===== src/rtl/vj_lii_pkg.sv =====
// Shared LII link constants, ID type and receive FSM state encoding.
package vj_lii_pkg;

    localparam int unsigned LII_PW      = 256;
    localparam int unsigned VJ_RESULT_W = 160;
    localparam int unsigned VJ_WORD_W   = 32;

    typedef logic [7:0] lii_id_t;

    typedef enum logic {
        RX_IDLE,
        RX_SEND
    } vj_rx_state_e;

endpackage


===== src/rtl/sat_cnt16.sv =====
// 16-bit event counter that sticks at 16'hFFFF instead of wrapping.
module sat_cnt16 (
    input  logic        i_clk,
    input  logic        i_rst_n,
    input  logic        i_en,
    output logic [15:0] o_cnt
);

    logic [15:0] r_cnt;

    always_ff @(posedge i_clk or negedge i_rst_n) begin
        if (!i_rst_n) begin
            r_cnt <= 16'h0;
        end else if (i_en && (r_cnt != 16'hFFFF)) begin
            r_cnt <= r_cnt + 16'h1;
        end
    end

    assign o_cnt = r_cnt;

endmodule


===== src/rtl/vj_result_rx.sv =====
// LII result receiver: filters beats by destination ID and serializes each result as NW words.
// Statistics counters are built only when VJ_RESULT_RX_STATS_EN is defined.
module vj_result_rx
    import vj_lii_pkg::*;
#(
    parameter int unsigned PW    = LII_PW,
    parameter int unsigned RW    = VJ_RESULT_W,
    parameter int unsigned OW    = VJ_WORD_W,
    parameter lii_id_t     MY_ID = 8'h01
) (
    input  logic          aclk,
    input  logic          arstn,
    input  logic [PW-1:0] lii_in_p0_tdata,
    input  logic          lii_in_p0_tvalid,
    output logic          lii_in_p0_tready,
    input  lii_id_t       lii_in_p0_src,
    input  lii_id_t       lii_in_p0_dst,
    output logic [OW-1:0] m_tdata,
    output logic          m_tvalid,
    input  logic          m_tready,
    output logic          m_tlast,
    output lii_id_t       m_tuser,
    output logic [15:0]   drop_cnt,
    output logic [15:0]   result_cnt
);

    localparam int unsigned NW = RW / OW;
    localparam int unsigned IW = (NW > 1) ? $clog2(NW) : 1;

    vj_rx_state_e  r_state;
    logic [IW-1:0] r_idx;
    logic [RW-1:0] r_hold;
    lii_id_t       r_src;
    logic          r_valid;
    logic          r_last;
    logic          r_rdy;

    logic          w_in_rdy;
    logic          w_in_fire;
    logic          w_match;
    logic          w_load;
    logic          w_drop;
    logic          w_out_fire;
    logic          w_done;
    logic [IW-1:0] w_idx_nxt;
    logic          w_unused_hi;

    // In SEND a new beat is only taken on the last-word handshake, giving bubble-free reload.
    assign w_in_rdy   = (r_state == RX_IDLE) ? r_rdy : (m_tready & r_last);
    assign w_in_fire  = lii_in_p0_tvalid & w_in_rdy;
    assign w_match    = (lii_in_p0_dst == MY_ID);
    assign w_load     = w_in_fire & w_match;
    assign w_drop     = w_in_fire & ~w_match;
    assign w_out_fire = r_valid & m_tready;
    assign w_done     = w_out_fire & r_last;
    assign w_idx_nxt  = r_idx + IW'(1);

    assign w_unused_hi = ^lii_in_p0_tdata[PW-1:RW];

    always_ff @(posedge aclk or negedge arstn) begin
        if (!arstn) begin
            r_state <= RX_IDLE;
            r_idx   <= '0;
            r_hold  <= '0;
            r_src   <= '0;
            r_valid <= 1'b0;
            r_last  <= 1'b0;
            r_rdy   <= 1'b0;
        end else begin
            r_rdy <= 1'b1;
            if (w_load) begin
                r_state <= RX_SEND;
                r_hold  <= lii_in_p0_tdata[RW-1:0];
                r_src   <= lii_in_p0_src;
                r_idx   <= '0;
                r_valid <= 1'b1;
                r_last  <= (NW == 1);
            end else if (w_done) begin
                r_state <= RX_IDLE;
                r_valid <= 1'b0;
                r_last  <= 1'b0;
            end else if (w_out_fire) begin
                // Shifting keeps the current word in the low bits, so m_tdata is a plain flop.
                r_hold <= r_hold >> OW;
                r_idx  <= w_idx_nxt;
                r_last <= (w_idx_nxt == IW'(NW - 1));
            end
        end
    end

    assign lii_in_p0_tready = w_in_rdy;
    assign m_tdata          = r_hold[OW-1:0];
    assign m_tvalid         = r_valid;
    assign m_tlast          = r_last;
    assign m_tuser          = r_src;

`ifdef VJ_RESULT_RX_STATS_EN
    sat_cnt16 u_drop_cnt (
        .i_clk   (aclk),
        .i_rst_n (arstn),
        .i_en    (w_drop),
        .o_cnt   (drop_cnt)
    );

    sat_cnt16 u_result_cnt (
        .i_clk   (aclk),
        .i_rst_n (arstn),
        .i_en    (w_done),
        .o_cnt   (result_cnt)
    );
`else
    logic w_unused_stats;
    assign w_unused_stats = w_drop;
    assign drop_cnt       = 16'h0;
    assign result_cnt     = 16'h0;
`endif

endmodule

===== config.mk =====
export PLATFORM = asap7
export DESIGN_NAME = vj_result_rx
export DESIGN_NICKNAME = d
export VERILOG_FILES = /design/src/rtl/vj_lii_pkg.sv /design/src/rtl/sat_cnt16.sv /design/src/rtl/vj_result_rx.sv
export SDC_FILE = /design/constraint.sdc
export NUM_CORES = 1
export LEC_CHECK = 0
export ABC_CLOCK_PERIOD_IN_PS = 400
export BUFFER_PORTS_ARGS = -buffer_cell BUFx4_ASAP7_75t_R
export CAP_MARGIN = 20
export CORE_ASPECT_RATIO = 1.4
export CORE_MARGIN = 1
export CORE_UTILIZATION = 35
export CORNER = WC
export DETAILED_ROUTE_END_ITERATION = 8
export GPL_ROUTABILITY_DRIVEN = 0
export PLACE_DENSITY = 0.62
export SLEW_MARGIN = 20
export SYNTH_ARGS = -nofsm -noshare
export SYNTH_HDL_FRONTEND = slang
export SYNTH_SLANG_ARGS = --single-unit

===== constraint.sdc =====
# times in ps, capacitances in fF
create_clock -name aclk -period 400 [get_ports aclk]
set_input_delay 40 -clock aclk [delete_from_list [all_inputs] [get_ports aclk]]
set_output_delay 40 -clock aclk [all_outputs]
set_load 3 [all_outputs]

==> results of run 1 <==
==> registers in the layout (all words and copies together) (netlist names) <==
| name | flops |
|---|---|
| m_tuser | 8 |
| m_tvalid | 1 |
| r_rdy | 1 |
| r_idx | 3 |
| r_hold | 160 |
| m_tlast | 1 |
==> worst min-delay path: stages <==
cell	delay (ps)
BUFx2	23
BUFx4	37
AO221x1	39
==> per-layer routing <==
layer,vias to the layer above,track usage [%],wire (µm)
M1,4213,-,-
M2,5685,19.53,1219
M3,568,16.08,1495
M4,126,2.627,304
M5,0,3.285,149
M6,0,0,0
M7,-,0,0
==> layout by cell type (no fill, tap or decap), drive strengths merged, types with 2 or more instances in the layout <==
cell type and instances:
NOR2 39, BUF 672, TIEHI 175, AOI21 2, AO221 30, AND3 33
OA211 98, DFFASRHQN 174, AO21 140, OR3 5, AOI211 2, NAND2 101
TIELO 32, INV 153, OR2 2
==> power breakdown <==
group	switching, mW	internal [mW]
logic	0.263	0.459
registers	0.104	0.613
clock network	0.173	0.272
==> worst min-delay path by stage <==
stage | startpoint | end | slack [ps] | depth (start not counted)
after floorplan | arstn | m_tlast$_DFFE_PN0P_ | 12 | 0
after global placement | arstn | r_hold[5]$_DFFE_PN0P_ | 64 | 1
after detailed placement | arstn | r_hold[2]$_DFFE_PN0P_ | 65 | 1
after CTS | lii_in_p0_tdata[7] | r_hold[7]$_DFFE_PN0P_ | -28 | 2
after global routing | lii_in_p0_tdata[17] | r_hold[17]$_DFFE_PN0P_ | 0.3 | 3
final | lii_in_p0_tdata[17] | r_hold[17]$_DFFE_PN0P_ | 5 | 3
==> per-stage QoR <==
| step | total power [mW] | hold slack, ps | setup slack (ps) | instances | setup TNS, ps |
|---|---|---|---|---|---|
| 5_1_grt | 1.957 | 0.3254 | -37.86 | 1830 | -5096 |
| 2_1_floorplan | 1.251 | 11.75 | -5.978 | 1112 | -385.1 |
| 6_report | 1.887 | 4.552 | -24.03 | 1830 | -2707 |
| 3_5_place_dp | 1.379 | 65.08 | -33.36 | 1432 | -3941 |
| 4_1_cts | 1.884 | -28.22 | -26.03 | 1776 | -2959 |
| 3_3_place_gp | 1.374 | 64.47 | -30.82 | 1432 | -3736 |
==> cells by family (layout without fill, tap and decap cells) <==
kind of cell    after synthesis  after routing  synth area share [%]
other cells                   2            207               0.06797
simple gates                182            182                 12.38
compound gates              274            274                 22.97
xor+xnor                      1              1                0.1246
buf+inv                     274            826                 13.20
flops                       174            174                 51.25
==> layout make-up <==
class                   count  area share (%)
multi-input cells         457           23.15
repair buffers            650           30.08
well taps                 166           2.419
clock inverters             9          0.5464
inverters                 145           3.191
clock buffers              22           3.133
tie cells                 207           4.524
flip-flops and latches    174           32.96
==> repair_timing <==
action | CTS | global route
gates cloned | 5 | 7
setup endpoints to repair | 159 | 172
pin swaps | 12 | 8
hold buffers | 297 | 42
setup buffers | 11 | 4
endpoints found under the hold margin | 240 | 23
==> run metrics, run 1 <==
status=finished with violations; failing checks=setup timing; GRT Residual Overflow=0; DRT iter0 DRCs=268; largest net degree at the start of global routing=71; core area=361.8 µm²; CTS clk-pin slew, worst paths=20 ps; vias in the first global route=10,010; achievable clock frequency=2.358 GHz; top cells by count, synth=DFFASRHQNx1, INVx1, BUFx2; Critical Path Slowest Stage Cell=DFFASRHQNx1; CTS Sinks=174; synth warn=1; Critical Path AT=503 ps; CP Class=reg -> reg; Synth Flop Type=DFFASRHQNx1; critical path depth in cells=7; post-detailed-route count of antenna-violating nets=0; Port Buf Inserts=222; Worst Setup EP=r_hold[61]$_DFFE_PN0P_; Routed WL=3168 µm; critical path, cell by cell=BUFx3, OR3x2, BUFx6f, BUFx12f, NAND2x1, OA211x2, AO21x1; initial core utilization=35.57%; register area=65.96 µm²; CP startpoint=m_tvalid$_DFFE_PN0P_; max_slew headroom=69.50%; Avg WL per Cell=1.731 µm; Detailed Place HPWL=2118 µm; P&R area growth vs syn=55.50%; Syn Area/Cell=0.1419 µm²; Final setup viols=155; top cells by area, synth=DFFASRHQNx1, OA211x2, NAND2x1; Vert. Die Dim=24.69 µm; cells on worst reg2reg path=7; worst min path class=in -> reg; dpl cell area=161.4 µm²; worst skew pair latency=118 ps; Max-Cap Viols=0; # DRC=0; most frequent cell after synthesis=DFFASRHQNx1; total die area=449.5 µm²; CTS HTree Levels=4; number of CTS-inserted buffers=17; n_diodes=0; power per cell area=9431 mW/mm²; LEAKAGE=2247 nW; CTS tree=built; fillers=1,771; skew final=11.92 ps; peak supply drop=6564 µV; Worst path top cell family by delay=buffers and inverters; Tmin final=424.0 ps; Yosys reg bits=174; Worst-Margin Slew=97.61 ps; CTS root buffer=BUFx8; worst path bufs/invs=3; RSZ-0062 raised after global routing=yes; Rows=83; Syn Inst Count=907; Reg2Reg Capture Point=r_hold[61]$_DFFE_PN0P_; R2R Path Start=m_tvalid$_DFFE_PN0P_; sequential share of the synthesized area=51.25%; required time of the critical path=479 ps; multi-input logic area=46.32 µm²; IO Count=351; share of layout cells above drive strength 1=50.42%; Final #Nets=1,928; Synth area leader=DFFASRHQNx1; peak per-stage delay on the critical path=105 ps; max-slew violations=0; async set or reset register ratio after synthesis=100.0%; area share of the largest cell type after synthesis=51.25%; final hold violations=0; DR vias/cell=5.788; routed via count=10,590; synth unique cells=24; die width=18.21 µm; design area=200.1 µm²; Worst setup SP type=flip-flop; final core utilization=55.31%; total global routing track utilization=8.401%; first-pass GRT wire length=4900 µm; drt pass-1 iters=4; Max Fanout on Critical Path=12; Setup crit end kind=flip-flop; PnR worst setup slack=-24.03 ps; Worst R2R Setup Slack=-24 ps; Post-Syn Area=128.7 µm²; Clock Tree Buf Depth=2; Final Cycle Share=106.0%
Note: power is estimated with default switching activity, not from simulation.
==> run 2: changes to the inputs <==
==> constraint.sdc (replaced) <==
# times in ps, capacitances in fF
create_clock -name aclk -period 400 [get_ports aclk]
set_input_delay 80 -clock aclk [delete_from_list [all_inputs] [get_ports aclk]]
set_output_delay 80 -clock aclk [all_outputs]
set_load 3 [all_outputs]
==> run 2 against run 1 <==
Against the previous run: the run still ends with setup timing unresolved; fmax is 3.8% lower; cell count is 17% lower; total power is 4.1% lower; count of clock-buffer cells in the layout stayed put; clock skew is 2.5 ps lower; via count is 11% lower; design area is 10% lower; setup slack worse by 17 ps; sequential share of layout area is 3.8 points higher; critical path type unchanged; critical endpoint is now r_hold[112]$_DFFE_PN0P_; largest power group is now registers.
==> run metrics, run 2 (synthesis gave the netlist of run 1 again) <==
Avg WL per Cell=2.047 µm (+18%); Vert. Die Dim=24.69 µm (unchanged); most frequent CP cell=BUFx12f; vias in the first global route=8,699 (-13%); final core utilization=49.53% (-5.8 points); Worst R2R Setup Slack=-41 ps (-17 ps); LEAKAGE=2181 nW (-3.0%); final hold violations=0 (unchanged); DR vias/cell=6.208 (+7.3%); peak supply drop=5785 µV (-12%); post-place setup slack=-74.00 ps (-40.64 ps); commonest non-fill, non-tap cell in the layout=BUFx4; RSZ-0062 raised after global routing=yes; worst skew pair latency=116 ps (-2 ps); DR WL M4=315 µm (+3.6%); CTS root buffer=BUFx8; post-detailed-route count of antenna-violating nets=0 (unchanged); first-pass GRT wire length=4656 µm (-5.0%); CTS Sinks=174 (unchanged); most frequent cells in the layout=BUFx4, TIEHIx1, DFFASRHQNx1; Critical Path AT=519 ps (+17 ps); PnR worst setup slack=-40.61 ps (-16.58 ps); n_diodes=0 (unchanged); M3 WL post-DR=1408 µm (-5.8%); Largest Register=r_hold; largest net degree at the start of global routing=76 (+7.0%); die width=18.21 µm (unchanged); Worst setup SP type=flip-flop; power per cell area=10,100 mW/mm² (+7.1%); Detailed Place HPWL=2207 µm (+4.2%); Max Fanout on Critical Path=8 (-4); dpl cell area=162.6 µm² (+0.70%); max_slew headroom=72.00% (+2.5 points); Final #Nets=1,610 (-16%); placed cells=1,446 (+0.98%); initial core utilization=35.57% (unchanged); CTS HTree Levels=4 (unchanged); peak per-stage delay on the critical path=104 ps (about the same); Max-Cap Viols=0 (unchanged); Critical Path Slowest Stage Cell=DFFASRHQNx1; total global routing track utilization=8.254% (-0.15 points); setup TNS=-5235 ps (-2528 ps); design area=179.2 µm² (-10%); worst hold stages=2 (-1); achievable clock frequency=2.270 GHz (-3.8%); final cell count without fillers=1,511 (-17%); drt pass-1 iters=5 (+1); cells on worst reg2reg path=8 (+1); P&R area growth vs syn=39.25%; max reg flops=160 (unchanged); Clock Tree Buf Depth=2 (unchanged); # DRC=0 (unchanged); share of layout cells above drive strength 1=37.92% (-13 points); worst min path class=in -> reg; Final Cycle Share=110.2% (+4.1 points); routed via count=9,380 (-11%); required time of the critical path=479 ps (about the same); routed length on M2=1217 µm (-0.16%); max-slew violations=0 (unchanged); core area=361.8 µm² (unchanged); Worst-Margin Slew=89.59 ps (-8.025 ps); Setup crit end kind=flip-flop; CTS tree=built; Rows=83 (unchanged); Tmin final=440.6 ps (+16.58 ps); failing checks=setup timing; critical path, cell by cell=OR3x1, BUFx3, BUFx2, AOI211x1, BUFx6f, BUFx12f, BUFx12f, AO21x2; number of CTS-inserted buffers=17 (unchanged); CP Class=reg -> reg; Final setup viols=169 (+9.0%); total die area=449.5 µm² (unchanged); CTS clk-pin slew, worst paths=21 ps (about the same); GRT Residual Overflow=0 (unchanged); DRT iter0 DRCs=308 (+15%); skew final=9.452 ps (-2.472 ps); Port Buf Inserts=222 (unchanged); status=finished with violations; IO Count=351 (unchanged); Routed WL=3093 µm (-2.4%)
==> run 2: cell types whose count changed in the layout (fill, tap and decap cells not counted), sizes merged <==
cell     delta
BUF       -318
CKINVDC     -1
==> run 2: what timing repair did <==
item | 4_1_cts | 5_1_grt
hold endpoints to repair | 21 | 25
pin swaps | 1 | 2
gates resized for setup | 102 | 18
gates cloned | 17 | 3
hold buffers | 1 | 3
setup endpoints to repair | 156 | 174
setup buffers | 10 | 0
==> run 2: final timing paths <==
kind | start | end
max | m_tlast$_DFFE_PN0P_ | r_hold[112]$_DFFE_PN0P_
min | lii_in_p0_tdata[157] | r_hold[157]$_DFFE_PN0P_
max reg2reg | m_tlast$_DFFE_PN0P_ | r_hold[112]$_DFFE_PN0P_
min reg2reg | r_idx[1]$_DFFE_PN0P_ | r_idx[1]$_DFFE_PN0P_
max in group asynchronous | arstn | r_hold[27]$_DFFE_PN0P_
min in group asynchronous | arstn | r_rdy$_DFF_PN0_
==> run 2: cell type report <==
cell class / count / area, µm²
tie: 207 / 9.054
multi-input combinational: 457 / 45.80
clock inverter: 8 / 0.6998
tap: 166 / 4.841
clock buffer: 22 / 6.109
inverter: 145 / 6.371
timing repair buffer: 332 / 40.39
fill: 1853 / 182.6
sequential: 174 / 65.96
==> run 2: through the flow <==
| step | hold slack [ps] | power [mW] |
|---|---|---|
| after floorplan | 51.75 | 1.251 |
| after global placement | 104.0 | 1.375 |
| after detailed placement | 105.3 | 1.382 |
| after CTS | 2.280 | 1.819 |
| after global routing | 0.06510 | 1.875 |
| final | 6.454 | 1.810 |
==> run 2: critical path, delay by kind of cell (launching register included) <==
family,cells,cell delay [ps]
simple gates,1,58
compound gates,2,55
flops,1,104
buf+inv,5,179
==> run 2: metal layers <==
| layer | share of wire, % | track usage [%] | up-vias |
|---|---|---|---|
| M4 | 10 | 2.751 | 131 |
| M5 | 4.9 | 3.179 | 2 |
| M3 | 46 | 15.19 | 551 |
| M7 | 0 | 0 | - |
| M6 | 0 | 0 | 2 |
| M2 | 39 | 19.84 | 5118 |
| M1 | - | - | 3576 |
==> run 2: report_power, final <==
group          switching, mW  total, mW  internal [mW]  leakage, nW
sequential             0.101      0.715          0.614          425
combinational          0.251      0.669          0.417         1610
clock                  0.165      0.426          0.261          143
==> run 3: changes to the inputs <==
--- a/config.mk
+++ b/config.mk
@@ -5,16 +5,17 @@
 export SDC_FILE = /design/constraint.sdc
 export NUM_CORES = 1
 export LEC_CHECK = 0
+export ABC_AREA = 1
 export ABC_CLOCK_PERIOD_IN_PS = 400
 export BUFFER_PORTS_ARGS = -buffer_cell BUFx4_ASAP7_75t_R
 export CAP_MARGIN = 20
 export CORE_ASPECT_RATIO = 1.4
 export CORE_MARGIN = 1
-export CORE_UTILIZATION = 35
+export CORE_UTILIZATION = 48
 export CORNER = WC
 export DETAILED_ROUTE_END_ITERATION = 8
 export GPL_ROUTABILITY_DRIVEN = 0
-export PLACE_DENSITY = 0.62
+export PLACE_DENSITY = 0.79
 export SLEW_MARGIN = 20
 export SYNTH_ARGS = -nofsm -noshare
 export SYNTH_HDL_FRONTEND = slang
==> run 3 against run 2 <==
Against the previous run: the flow still finishes with violations (setup timing); worst hold slack gained 6.1 ps; largest cell class unchanged; die area shrank 16%; setup slack lost 25 ps; fmax shrank 5.4%; flip-flop and latch count is the same.
==> run metrics, run 3 <==
status=finished with violations; failing checks=setup timing; skew final=8.109 ps (-1.342 ps); Synth area leader=DFFASRHQNx1; DR vias/cell=6.137 (-1.1%); Critical Path AT=386 ps (-134 ps); Largest Register=r_hold; Routed WL=3434 µm (+11%); setup TNS=-6887 ps (-1652 ps); CTS root buffer=BUFx4; CTS clk-pin slew, worst paths=24 ps (+3 ps); Max Fanout on Critical Path=2 (-6); number of CTS-inserted buffers=17 (unchanged); async set or reset register ratio after synthesis=100.0% (unchanged); share of layout cells above drive strength 1=32.78% (-5.1 points); Port Buf Inserts=222 (unchanged); vias in the first global route=10,790 (+24%); R2R Path Start=m_tvalid$_DFFE_PN0P_; Setup crit end kind=output pin; RSZ-0062 raised after global routing=yes; routed length on M2=1175 µm (-3.5%); cells on worst reg2reg path=10 (+2); first-pass GRT wire length=5437 µm (+17%); post-detailed-route count of antenna-violating nets=0 (unchanged); achievable clock frequency=2.147 GHz (-5.4%); routed via count=11,190 (+19%); CP Class=reg -> out; Final #Nets=1,936 (+20%); DR WL M4=302 µm (-4.1%); DRT iter0 DRCs=169 (-45%); Worst-Margin Slew=176.1 ps (+86.55 ps); Detailed Place HPWL=2329 µm (+5.6%); initial core utilization=48.28% (+13 points); Final Power=1.474 mW (-19%); sequential share of the synthesized area=45.33% (-5.9 points); core area=301.4 µm² (-17%); Max-Cap Viols=0 (unchanged); most frequent cells in the layout=BUFx4, BUFx2, TIEHIx1; post-place setup slack=-15.12 ps (+58.88 ps); M3 WL post-DR=1806 µm (+28%); LEAKAGE=2530 nW (+16%); CTS Sinks=174 (unchanged); most frequent cell after synthesis=DFFASRHQNx1; Avg WL per Cell=1.883 µm (-8.0%); placed cells=1,586 (+9.7%); # DRC=0 (unchanged); total global routing track utilization=11.20% (+2.9 points); fillers=1,353 (-27%); max reg flops=160 (unchanged); Final setup viols=175 (+3.6%); Synth Flop Type=DFFASRHQNx1; worst min path class=in -> async; Clock Tree Buf Depth=2 (unchanged); total die area=377.8 µm² (-16%); synth warn=1 (unchanged); register area=65.96 µm² (unchanged); top cells by count, synth=DFFASRHQNx1, INVx1, OAI21x1; drt pass-1 iters=4 (-1); CTS HTree Levels=4 (unchanged); largest net degree at the start of global routing=50 (-34%); max-slew violations=0 (unchanged); Worst R2R Setup Slack=-61 ps (-20 ps); Post-Syn Area=145.5 µm² (+13%); GRT Residual Overflow=0 (unchanged); CTS tree=built; power per cell area=7136 mW/mm² (-29%); Vert. Die Dim=22.60 µm (-8.5%); max_slew headroom=44.96% (-27 points); required time of the critical path=320 ps (-159 ps); area share of the largest cell type after synthesis=45.33% (-5.9 points); commonest non-fill, non-tap cell in the layout=BUFx4; Final Cycle Share=116.4% (+6.3 points); final hold violations=0 (unchanged); final cell count without fillers=1,824 (+21%); Tmin final=465.7 ps (+25.05 ps); Reg2Reg Capture Point=r_hold[34]$_DFFE_PN0P_; Rows=76 (-8.4%); worst skew pair latency=128 ps (+13 ps); multi-input logic area=63.50 µm² (+39%); PnR worst setup slack=-65.67 ps (-25.05 ps); die width=16.72 µm (-8.2%); Syn Inst Count=1,080 (+19%); top cells by area, synth=DFFASRHQNx1, OAI21x1, AOI21x1; Syn Area/Cell=0.1347 µm² (-5.0%); Yosys reg bits=174 (unchanged); IO Count=351 (unchanged); peak supply drop=3226 µV (-44%); synth unique cells=21 (-13%); P&R area growth vs syn=41.96%; Worst setup SP type=flip-flop; n_diodes=0 (unchanged)
## run 3: critical path, stage by stage, from the launching register on
cell,delay [ps]
DFFASRHQNx1,110
INVx3,22
NOR2x1,21
AOI21x1,31
INVx2,17
BUFx3,29
BUFx6f,26
## run 3: area by class of cell
class	instances	share of cell area [%]
sequential	174	31.93
multi-input combinational	618	30.74
timing repair buffer	492	25.10
tie	207	4.383
inverter	150	3.289
tap	152	2.146
clock buffer	24	2.103
clock inverter	7	0.3105
## run 3: what timing repair did
action                                  in CTS  in global routing
pin swaps                                    3                  4
endpoints found under the hold margin      236                  0
gates cloned                                10                  7
hold buffers                               171                  0
endpoints found under the setup margin      53                176
resized for setup                           83                 56
setup buffers                               16                  5
## run 3: worst max-delay path by stage
| stage | to | startpoint | slack (ps) | cells past startpoint |
|---|---|---|---|---|
| 3_5_place_dp | r_hold[65]$_DFFE_PN0P_ | m_tready | -15 | 9 |
| 4_1_cts | lii_in_p0_tready | m_tvalid$_DFFE_PN0P_ | -63 | 6 |
| 5_1_grt | lii_in_p0_tready | m_tvalid$_DFFE_PN0P_ | -85 | 6 |
| 3_3_place_gp | r_hold[66]$_DFFE_PN0P_ | m_tready | -10 | 9 |
| 6_report | lii_in_p0_tready | m_tvalid$_DFFE_PN0P_ | -66 | 6 |
| 2_1_floorplan | r_hold[29]$_DFFE_PN0P_ | m_tvalid$_DFFE_PN0P_ | -6 | 8 |
## run 3: power by group
part	switching [mW]	total (mW)	internal, mW	leakage [nW]
logic	0.248	0.510	0.259	1960
clock network	0.149	0.330	0.180	98.1
registers	0.0848	0.635	0.549	471
total	0.483	1.47	0.989	2530
## run 3: through the flow
step | util, % | hold WS [ps] | instance area (µm²)
2_1_floorplan | - | 51.75 | 154.8
3_3_place_gp | 59.35 | 82.67 | 178.9
3_5_place_dp | 59.35 | 82.93 | 178.9
4_1_cts | 67.24 | 6.738 | 202.6
5_1_grt | 68.54 | 6.256 | 206.6
6_report | 68.54 | 12.58 | 206.6
## run 3: kinds of logic after synthesis
logic type	count (synthesis)	synth area share [%]
buffers and inverters	286	11.58
other	2	0.06011
flip-flops	174	45.33
AO/OA/AOI/OAI	371	27.71
XOR/XNOR	1	0.1102
AND/OR/NAND/NOR	246	15.21
## run 3: routing by layer
layer / global-route usage [%] / vias up / share of wire, %
M7: 0 / - / 0
M6: 0 / 0 / 0
M5: 3.971 / 0 / 4.3
M4: 2.909 / 136 / 8.8
M3: 23.51 / 691 / 53
M2: 24.37 / 6075 / 34
M1: - / 4292 / -
